### config.mk
export PLATFORM = asap7
export DESIGN_NAME = icblbc_greedy_code_sequencer_flat
export DESIGN_NICKNAME = d
export VERILOG_FILES = /design/src/rtl/icblbc_greedy_code_sequencer_if.sv /design/src/rtl/icblbc_greedy_code_sequencer.sv /design/src/flat_wrapper.sv
export SDC_FILE = /design/constraint.sdc
export NUM_CORES = 2
export LEC_CHECK = 0
export BUFFER_PORTS_ARGS = -buffer_cell BUFx2_ASAP7_75t_R
export CORE_ASPECT_RATIO = 0.8
export CORE_UTILIZATION = 55
export CORNER = BC
export CTS_CLUSTER_DIAMETER = 8
export DETAILED_ROUTE_END_ITERATION = 7
export GPL_TIMING_DRIVEN = 0
export HOLD_SLACK_MARGIN = 10.0
export PLACE_DENSITY = 0.73
export SETUP_SLACK_MARGIN = 5.0
export SLEW_MARGIN = 20
export SYNTH_ARGS = -nofsm -noshare
export SYNTH_HDL_FRONTEND = slang
export SYNTH_SLANG_ARGS = --single-unit
### constraint.sdc
# times in ps, capacitances in fF
create_clock -name clock -period 710 [get_ports clock]
set_clock_uncertainty 5 [all_clocks]
set_input_delay 71 -clock clock [delete_from_list [all_inputs] [get_ports clock]]
set_output_delay 71 -clock clock [all_outputs]
set_load 1 [all_outputs]
### src/rtl/icblbc_greedy_code_sequencer_if.sv
// Bus bundle for the greedy code sequencer: scan control, result flags and code read port.
interface icblbc_greedy_code_sequencer_if #(
    parameter int unsigned MAX_N = 8
);
    logic             start;
    logic [3:0]       n;
    logic [3:0]       min_hd;
    logic [MAX_N-1:0] start_word;
    logic             busy;
    logic             done;
    logic             error;
    logic             overflow;
    logic [8:0]       code_count;
    logic [7:0]       rd_addr;
    logic [MAX_N-1:0] rd_data;

    modport master (
        output start, n, min_hd, start_word, rd_addr,
        input  busy, done, error, overflow, code_count, rd_data
    );

    modport slave (
        input  start, n, min_hd, start_word, rd_addr,
        output busy, done, error, overflow, code_count, rd_data
    );
endinterface

### src/rtl/icblbc_greedy_code_sequencer.sv
// Greedy fixed-length code builder: scans candidates 0..2^n-1 against accepted words.
// ICBLBC_EARLY_ABORT_EN: stop comparing a candidate at its first failing distance.
module icblbc_greedy_code_sequencer #(
    parameter int unsigned MAX_N    = 8,
    parameter int unsigned MAX_CODE = 256
) (
    input logic                           clock,
    input logic                           reset_n,
    icblbc_greedy_code_sequencer_if.slave bus
);
    localparam int unsigned CW   = MAX_N + 1;
    localparam int unsigned HW   = $clog2(MAX_N + 1);
    localparam int unsigned AW   = (MAX_CODE > 1) ? $clog2(MAX_CODE) : 1;
    localparam int unsigned CNTW = 9;
`ifdef ICBLBC_EARLY_ABORT_EN
    localparam bit EARLY_ABORT = 1'b1;
`else
    localparam bit EARLY_ABORT = 1'b0;
`endif

    typedef enum logic [2:0] {IDLE, CHECKP, ISSUE, CHECK, NEXT, DONE} state_t;

    state_t            state_q, state_d;
    logic [3:0]        n_q, n_d, min_hd_q, min_hd_d;
    logic [MAX_N-1:0]  start_word_q, start_word_d;
    logic [CW-1:0]     cand_q, cand_d;
    logic [CNTW-1:0]   j_q, j_d, count_q, count_d;
    logic              rejected_q, rejected_d;
    logic [HW-1:0]     hd_q, hd_d;
    logic              busy_q, busy_d, done_q, done_d;
    logic              error_q, error_d, overflow_q, overflow_d;
    logic [CNTW-1:0]   code_count_q, code_count_d;
    logic [MAX_N-1:0]  rd_data_q, rd_data_d;

    logic [MAX_N-1:0]  code_mem_q [MAX_CODE];
    logic              mem_we_c;
    logic [AW-1:0]     mem_waddr_c;
    logic [MAX_N-1:0]  mem_wdata_c;
    logic [MAX_N-1:0]  op_a_c, op_b_c, diff_c;
    logic [CW-1:0]     max_word_c;
    logic [CNTW-1:0]   cnt_new_c;
    logic              rej_c;

    assign max_word_c = (CW'(1) << n_q) - CW'(1);

    // Hamming-distance unit: operands driven in ISSUE, result registered for CHECK
    always_comb begin
        diff_c = op_a_c ^ op_b_c;
        hd_d   = '0;
        for (int i = 0; i < MAX_N; i++) hd_d = hd_d + HW'(diff_c[i]);
    end

    always_comb begin
        state_d      = state_q;
        n_d          = n_q;
        min_hd_d     = min_hd_q;
        start_word_d = start_word_q;
        cand_d       = cand_q;
        j_d          = j_q;
        count_d      = count_q;
        rejected_d   = rejected_q;
        busy_d       = busy_q;
        done_d       = 1'b0;
        error_d      = error_q;
        overflow_d   = overflow_q;
        code_count_d = code_count_q;
        mem_we_c     = 1'b0;
        mem_waddr_c  = '0;
        mem_wdata_c  = '0;
        op_a_c       = '0;
        op_b_c       = '0;
        cnt_new_c    = count_q;
        rej_c        = rejected_q;
        rd_data_d    = code_mem_q[AW'(bus.rd_addr)];

        case (state_q)
            IDLE: begin
                if (bus.start) begin
                    n_d          = bus.n;
                    min_hd_d     = bus.min_hd;
                    start_word_d = bus.start_word;
                    error_d      = 1'b0;
                    overflow_d   = 1'b0;
                    code_count_d = '0;
                    busy_d       = 1'b1;
                    state_d      = CHECKP;
                end
            end
            CHECKP: begin
                if ((n_q == 4'd0) || (32'(n_q) > MAX_N) || (min_hd_q == 4'd0) ||
                    (min_hd_q > n_q) || ({1'b0, start_word_q} > max_word_c)) begin
                    error_d = 1'b1;
                    count_d = '0;
                    state_d = DONE;
                end else begin
                    mem_we_c    = 1'b1;
                    mem_wdata_c = start_word_q;
                    count_d     = CNTW'(1);
                    cand_d      = '0;
                    j_d         = '0;
                    rejected_d  = 1'b0;
                    state_d     = ISSUE;
                end
            end
            ISSUE: begin
                op_a_c  = MAX_N'(cand_q);
                op_b_c  = code_mem_q[AW'(j_q)];
                state_d = CHECK;
            end
            CHECK: begin
                rej_c      = rejected_q | (32'(hd_q) < 32'(min_hd_q));
                rejected_d = rej_c;
                if (!(EARLY_ABORT && rej_c) && ((j_q + CNTW'(1)) < count_q)) begin
                    j_d     = j_q + CNTW'(1);
                    state_d = ISSUE;
                end else begin
                    state_d = NEXT;
                end
            end
            NEXT: begin
                if (!rejected_q) begin
                    mem_we_c    = 1'b1;
                    mem_waddr_c = AW'(count_q);
                    mem_wdata_c = MAX_N'(cand_q);
                    cnt_new_c   = count_q + CNTW'(1);
                end
                count_d = cnt_new_c;
                if (cand_q == max_word_c) begin
                    state_d = DONE;
                end else if (cnt_new_c == CNTW'(MAX_CODE)) begin
                    overflow_d = 1'b1;
                    state_d    = DONE;
                end else begin
                    cand_d     = cand_q + CW'(1);
                    j_d        = '0;
                    rejected_d = 1'b0;
                    state_d    = ISSUE;
                end
            end
            DONE: begin
                done_d       = 1'b1;
                busy_d       = 1'b0;
                code_count_d = count_q;
                state_d      = IDLE;
            end
            default: state_d = IDLE;
        endcase
    end

    always_ff @(posedge clock) begin
        if (!reset_n) begin
            state_q      <= IDLE;
            n_q          <= '0;
            min_hd_q     <= '0;
            start_word_q <= '0;
            cand_q       <= '0;
            j_q          <= '0;
            count_q      <= '0;
            rejected_q   <= 1'b0;
            hd_q         <= '0;
            busy_q       <= 1'b0;
            done_q       <= 1'b0;
            error_q      <= 1'b0;
            overflow_q   <= 1'b0;
            code_count_q <= '0;
            rd_data_q    <= '0;
        end else begin
            state_q      <= state_d;
            n_q          <= n_d;
            min_hd_q     <= min_hd_d;
            start_word_q <= start_word_d;
            cand_q       <= cand_d;
            j_q          <= j_d;
            count_q      <= count_d;
            rejected_q   <= rejected_d;
            hd_q         <= hd_d;
            busy_q       <= busy_d;
            done_q       <= done_d;
            error_q      <= error_d;
            overflow_q   <= overflow_d;
            code_count_q <= code_count_d;
            rd_data_q    <= rd_data_d;
        end
    end

    // Code RAM has no reset; contents are meaningful only after a completed scan
    always_ff @(posedge clock) begin
        if (mem_we_c) code_mem_q[mem_waddr_c] <= mem_wdata_c;
    end

    assign bus.busy       = busy_q;
    assign bus.done       = done_q;
    assign bus.error      = error_q;
    assign bus.overflow   = overflow_q;
    assign bus.code_count = code_count_q;
    assign bus.rd_data    = rd_data_q;
endmodule

### src/flat_wrapper.sv
// flat-port wrapper written by rule: the top's interface ports become plain ports
module icblbc_greedy_code_sequencer_flat 
#(
    parameter int unsigned MAX_N    = 8,
    parameter int unsigned MAX_CODE = 256
)
  (clock, reset_n, bus_start, bus_n, bus_min_hd, bus_start_word, bus_rd_addr, bus_busy, bus_done, bus_error, bus_overflow, bus_code_count, bus_rd_data);
  icblbc_greedy_code_sequencer_if #(.MAX_N(MAX_N)) bus_i ();
  input logic clock;
  input logic reset_n;
  input wire logic [$bits(bus_i.start)-1:0] bus_start;
  input wire logic [$bits(bus_i.n)-1:0] bus_n;
  input wire logic [$bits(bus_i.min_hd)-1:0] bus_min_hd;
  input wire logic [$bits(bus_i.start_word)-1:0] bus_start_word;
  input wire logic [$bits(bus_i.rd_addr)-1:0] bus_rd_addr;
  output wire logic [$bits(bus_i.busy)-1:0] bus_busy;
  output wire logic [$bits(bus_i.done)-1:0] bus_done;
  output wire logic [$bits(bus_i.error)-1:0] bus_error;
  output wire logic [$bits(bus_i.overflow)-1:0] bus_overflow;
  output wire logic [$bits(bus_i.code_count)-1:0] bus_code_count;
  output wire logic [$bits(bus_i.rd_data)-1:0] bus_rd_data;
  assign bus_i.start = bus_start;
  assign bus_i.n = bus_n;
  assign bus_i.min_hd = bus_min_hd;
  assign bus_i.start_word = bus_start_word;
  assign bus_i.rd_addr = bus_rd_addr;
  assign bus_busy = bus_i.busy;
  assign bus_done = bus_i.done;
  assign bus_error = bus_i.error;
  assign bus_overflow = bus_i.overflow;
  assign bus_code_count = bus_i.code_count;
  assign bus_rd_data = bus_i.rd_data;
  icblbc_greedy_code_sequencer #(.MAX_N(MAX_N), .MAX_CODE(MAX_CODE)) u_core (.clock(clock), .reset_n(reset_n), .bus(bus_i));
endmodule
======== After elaboration in Yosys (flattened, before gate mapping) ========
Memories as Yosys holds them, arrays and structs flattened. A register that Yosys moved wholly into a read port is not among the register bits.
Index checks and enable logic that the tools add are counted.
word-level totals
  register bits ........................... 64
  RAM bits ................................ 2048
  input bits .............................. 27
  output and inout bits ................... 21
  logic and storage cells ................. 115
  memories ................................ 1
memories
  memory             depth  bits a word  rd ports  clocked after memory_dff  write ports  RTL line                            RTL
  u_core.code_mem_q  256    8            2         2                         1            icblbc_greedy_code_sequencer.sv:35  logic [MAX_N-1:0] code_mem_q [MAX_CODE];
cells by class
  add/sub/neg operators ................... 11
  $lt $le $gt $ge ......................... 5
  equal/unequal tests ..................... 14
  shifts and indexed selects .............. 1
  multiplexer cells ....................... 47
  bitwise operators ....................... 2
  reductions and logical operators ........ 20
operator list
  kind                 number
  $mux 9               9
  $mux 8               8
  $pmux 9 s2           3
  $add 9x1->9 const B  3
  $pmux 9 s3           1
  $add 4x1->4          6
  $pmux 8 s2           1
  $mux 3               5
  $pmux 3 s5           1
  $mux 1               14
  $reduce_and 4->1     3
  $eq 9x9->1           1
  $eq 9x9->1 const B   1
  $gt 8x9->1           1
  $lt 9x9->1           1
  $shl 1x4->9 const A  1
  $sub 9x2->9 const B  1
  $logic_not 4->1      2
  $ne 2x2->1 const B   4
  $pmux 1 s2           4
  $reduce_bool 2->1    4
  $xor 8x8->8          1
  $eq 3x2->1 const B   2
  $eq 3x3->1 const B   2
  other kinds (15)     21

======== Longest topological paths before layout ========
  depth in word-level cells ............... 10
  mapped depth ............................ 26
  gate-level depth less buffers ........... 21

======== Worst setup path before layout ========
OpenSTA, ideal clock, no wires.
  path type ............................... register to register
  from .................................... register (tool-made name)
  to ...................................... register u_core.hd_q[1]
  setup time .............................. 14.0 ps
  arrival ................................. 556.7 ps
  required time ........................... 691.0 ps
  setup slack ............................. 134.3 ps
  stages on the path, launching flop included .. 26
  buffers on the path ..................... 5
  clock period less this slack ............ 575.7 ps
  cells stage by stage .................... DFFHQNx1 -> BUFx4f -> BUFx6f -> BUFx6f -> BUFx3 -> BUFx2 -> OA211x2 -> OR3x1 -> AO21x1 -> OA211x2 -> AO21x1 -> OA21x2 -> AO21x1 -> OA21x2 -> XNOR2x2 -> AND2x2 -> FAx1 -> INVx1 -> AO21x1 -> AND2x2 -> FAx1 -> INVx1 -> FAx1 -> XOR2x2 -> OR3x1 -> AOI21x1
RTL lines
  what                  RTL line                             RTL
  end signal, assigned  icblbc_greedy_code_sequencer.sv:160  hd_q <= '0;
  end signal, assigned  icblbc_greedy_code_sequencer.sv:176  hd_q <= hd_d;
  end, declared         icblbc_greedy_code_sequencer.sv:29   logic [HW-1:0] hd_q, hd_d;

==> impl_metrics.yaml <==
global_route:
  grt_pass1_vias: 156000
  grt_max_degree: 29
  grt_pass1_wl_um: 179500
  track_usage: 0.4835
  gr-total-overflow: 0
logic_synthesis:
  synth_common_cells: "AO21x1 (2782), NAND2x1 (2415), OA21x2 (2379)"
  synth.area.top_cells: "DFFHQNx1 (33%), AO21x1 (13%), OA21x2 (13%), NAND2x1 (11%), OA211x2 (8.1%)"
  yosys.area.top_type: "DFFHQNx1"
  syn_area_sq_mm: 0.001860
  yosys_warnings: 1
  yosysMostFrequentCell: "AO21x1"
  syn-num-nets: 15990
  yosys.area.top_type_share: 0.3336
  ys_types: 45
  async_reset_ff_frac: 0
  yosysSeqAreaShare: 0.3336
  ys.flop_type: "DFFHQNx1"
  avgSynthCellArea_sq_um: 0.1165
  ys_ff_latch: 2128
  synth_cells: 15960
clock_network:
  cts_max_level: 4
  clockBufferDepth: 4
  clkSlewWorstSetupHoldPaths_ps: 21
  cts_inserted_buffers: 150
  cts_sinks: 2128
  clk_latency_ps: 128
  cts_tree: "built"
  cts_root_buf: "BUFx16f"
route:
  routed_wl_um: 156200
  drt_iter0_markers: 15150
  first_pass_iters: 8
  via_per_inst: 13.66
  drc: 0
  dr_total_vias: 231100
  ant_nets: 0
  wire_per_inst_um: 9.235
floorplan:
  die_area_sq_mm: 0.003620
  coreArea_sq_mm: 0.003368
  boundaryPins: 48
  die_h_um: 54.02
  rows: 192
  die_w_um: 67.02
  start_util: 0.5523
finish:
  nets: 16260
  fillers: 18620
  drive_gt1_frac: 0.4131
  areaGrowthSynthToFinish_pct: 6.442
  n_antenna_cell: 0
  final_cells: 16920
worst_hold_path:
  min_path_type: "input port to flip-flop"
  hold_depth: 6
  min_to: "u_core.n_q[0]"
  hold_start: "bus_n[0]"
power_and_ir_drop:
  peakVddDrop_mv: 5.634
  cellPowerDensity_mw_per_mm2: 5834
  power_leakage_nw: 1574
  pwr-share-comb: 0.129
  p_int_mw: 8.270
  switching_share: 0.2839
  p_switching_mw: 3.279
  seqPwrFrac: 0.395
  power_mw: 11.55
  clkPwrFrac: 0.476
placement:
  io_buffers: 41
  dp.cells: 16580
  dp_hpwl_um: 103600
  place_congestion: 1.044
setup_path:
  cp.required_ps: 808
  startpoint_type: "flip-flop"
  crit_arrival_ps: 889
  r2r_cells: 24
  ff2ff_setup_slack_ps: -81
  critPathKind: "flip-flop to flip-flop"
  path_max_fanout: 10
  end_kind: "flip-flop"
  reg2reg_to: "u_core.hd_q[2]"
sta:
  clock.fmax_mhz: 1264
  rsz0062_at_grt: "false"
  worst_pin_slew_ps: 236.1
  fin_ws_ps: -81.04
  fin_crit_ps: 791.0
  maxSlewHeadroom: 0.2623
  setup_viol: 4
  slew_viol_final: 0
  hold_violations: 0
  period_share: 1.114
run:
  maxCapViolations: 0
outcome:
  violations: "setup timing"
  outcome: "complete, but fails checks"
-- timing repair --
item / CTS / global route
setup endpoints to repair: 4 / 3
pin swaps: 3 / 1
resized for setup: 83 / 27
endpoints found under the hold margin: 53 / 0
hold buffers: 72 / 0
setup buffers: 3 / 1
-- cell families (layout without fill, tap and decap cells) --
| logic type | Yosys count | in the layout | share of synthesized area |
|---|---|---|---|
| compound gates | 6902 | 6902 | 0.3757 |
| simple gates | 4205 | 4205 | 0.1988 |
| buf+inv | 2703 | 3077 | 0.08969 |
| flops | 2128 | 2128 | 0.3336 |
| xor+xnor | 15 | 15 | 0.001301 |
| fa+ha+maj | 11 | 11 | 0.0008936 |
-- per-stage QoR --
stage,hold WS (ps),cell area [sq um],setup WS (ps),setup TNS [ps],utilization
floorplan,29.69,1860,134.3,0,-
global placement,30.41,1880,-75.15,-236.1,0.5582
detailed placement,30.36,1880,-77.89,-243.5,0.5582
CTS,10.91,1979,17.59,0,0.5877
global route,26.70,1980,2.138,0,0.5879
finish,21.35,1980,-81.04,-272.9,0.5879
-- registers in the layout, summed over array words and instances (netlist names), 3 cells and up, named ones only --
signal / count
u_core.hd_q: 4
u_core.cand_q: 9
u_core.count_q: 9
u_core.start_word_q: 8
u_core.bus.code_count: 9
u_core.bus.rd_data: 8
u_core.n_q: 4
u_core.state_q: 3
u_core.j_q: 9
u_core.min_hd_q: 4
u_core.code_mem_q: 2048
-- power by group through the flow --
stage / Sequential, mW / Combinational (mW) / Clock, mW
final: 4.56 / 1.49 / 5.49
after global routing: 4.56 / 1.34 / 5.43
after CTS: 4.57 / 1.27 / 5.30
after detailed placement: 4.73 / 1.25 / 0
after global placement: 4.73 / 1.25 / 0
after floorplan: 4.73 / 0.780 / 0
-- cell usage in the layout, fill, tap and decap left out, types with 10 or more instances in the layout --
| master | count |
|---|---|
| AO21x1 | 2782 |
| NAND2x1 | 2415 |
| OA21x2 | 2379 |
| DFFHQNx1 | 2128 |
| BUFx2 | 1578 |
| OA211x2 | 1290 |
| INVx1 | 1093 |
| AND2x2 | 911 |
| OR3x1 | 306 |
| NOR2x1 | 257 |
| AOI21x1 | 155 |
| BUFx24 | 149 |
| BUFx3 | 119 |
| AND3x1 | 116 |
| OR2x2 | 112 |
| OAI21x1 | 63 |
| AO221x1 | 61 |
| AOI211x1 | 51 |
| OAI22x1 | 47 |
| OR4x1 | 41 |
| AND4x1 | 30 |
| BUFx4f | 18 |
| OA33x2 | 17 |
| BUFx16f | 17 |
| BUFx6f | 16 |
| AO32x1 | 15 |
| XNOR2x2 | 12 |
| OA221x2 | 10 |
-- layer usage --
layer	global-route usage	wire (um)	part of all wire	vias to the layer above
M7	0.1446	6757	0.043	-
M6	0.3516	16920	0.11	3859
M5	0.4365	25010	0.16	9962
M4	0.5282	37140	0.24	19660
M3	0.5934	43230	0.28	39080
M2	0.6445	27170	0.17	103500
M1	-	-	-	54990
-- worst max path at each step --
stage,from,end,slack (ps),depth (start not counted)
3_5_place_dp,flip-flop,u_core.hd_q[1],-78,25
4_1_cts,flip-flop,u_core.hd_q[1],18,26
3_3_place_gp,flip-flop,u_core.hd_q[1],-75,25
2_1_floorplan,flip-flop,u_core.hd_q[1],134,25
6_report,flip-flop,u_core.hd_q[2],-81,24
5_1_grt,flip-flop,u_core.hd_q[2],2,24
-- worst max-delay path, stage by stage, from the launching register on --
cell	delay, ps
DFFHQNx1	37
BUFx3	20
BUFx2	43
BUFx3	39
BUFx3	47
AO21x1	34
OAI22x1	23
OA211x2	27
AO21x1	28
OA21x2	23
AO21x1	23
OA21x2	28
XNOR2x2	27
AND2x2	15
FAx1	34
BUFx3	18
OR3x1	21
AND2x2	18
FAx1	35
INVx1	13
FAx1	21
BUFx3	21
MAJx2	21
AO21x1	15
AOI211x1	10
-- layout make-up --
cell class | count | area [sq um] | area share
Clock buffer | 185 | 73.08 | 0.03691
Buffer | 1603 | 120.7 | 0.06098
Sequential cell | 2128 | 620.5 | 0.3134
Clock inverter | 76 | 19.38 | 0.009787
Timing Repair Buffer | 117 | 8.588 | 0.004337
Multi-Input combinational cell | 11130 | 1073 | 0.5418
Tap cell | 578 | 16.85 | 0.008513
Inverter | 1096 | 48.01 | 0.02425
(Power assumes the default switching activity.)
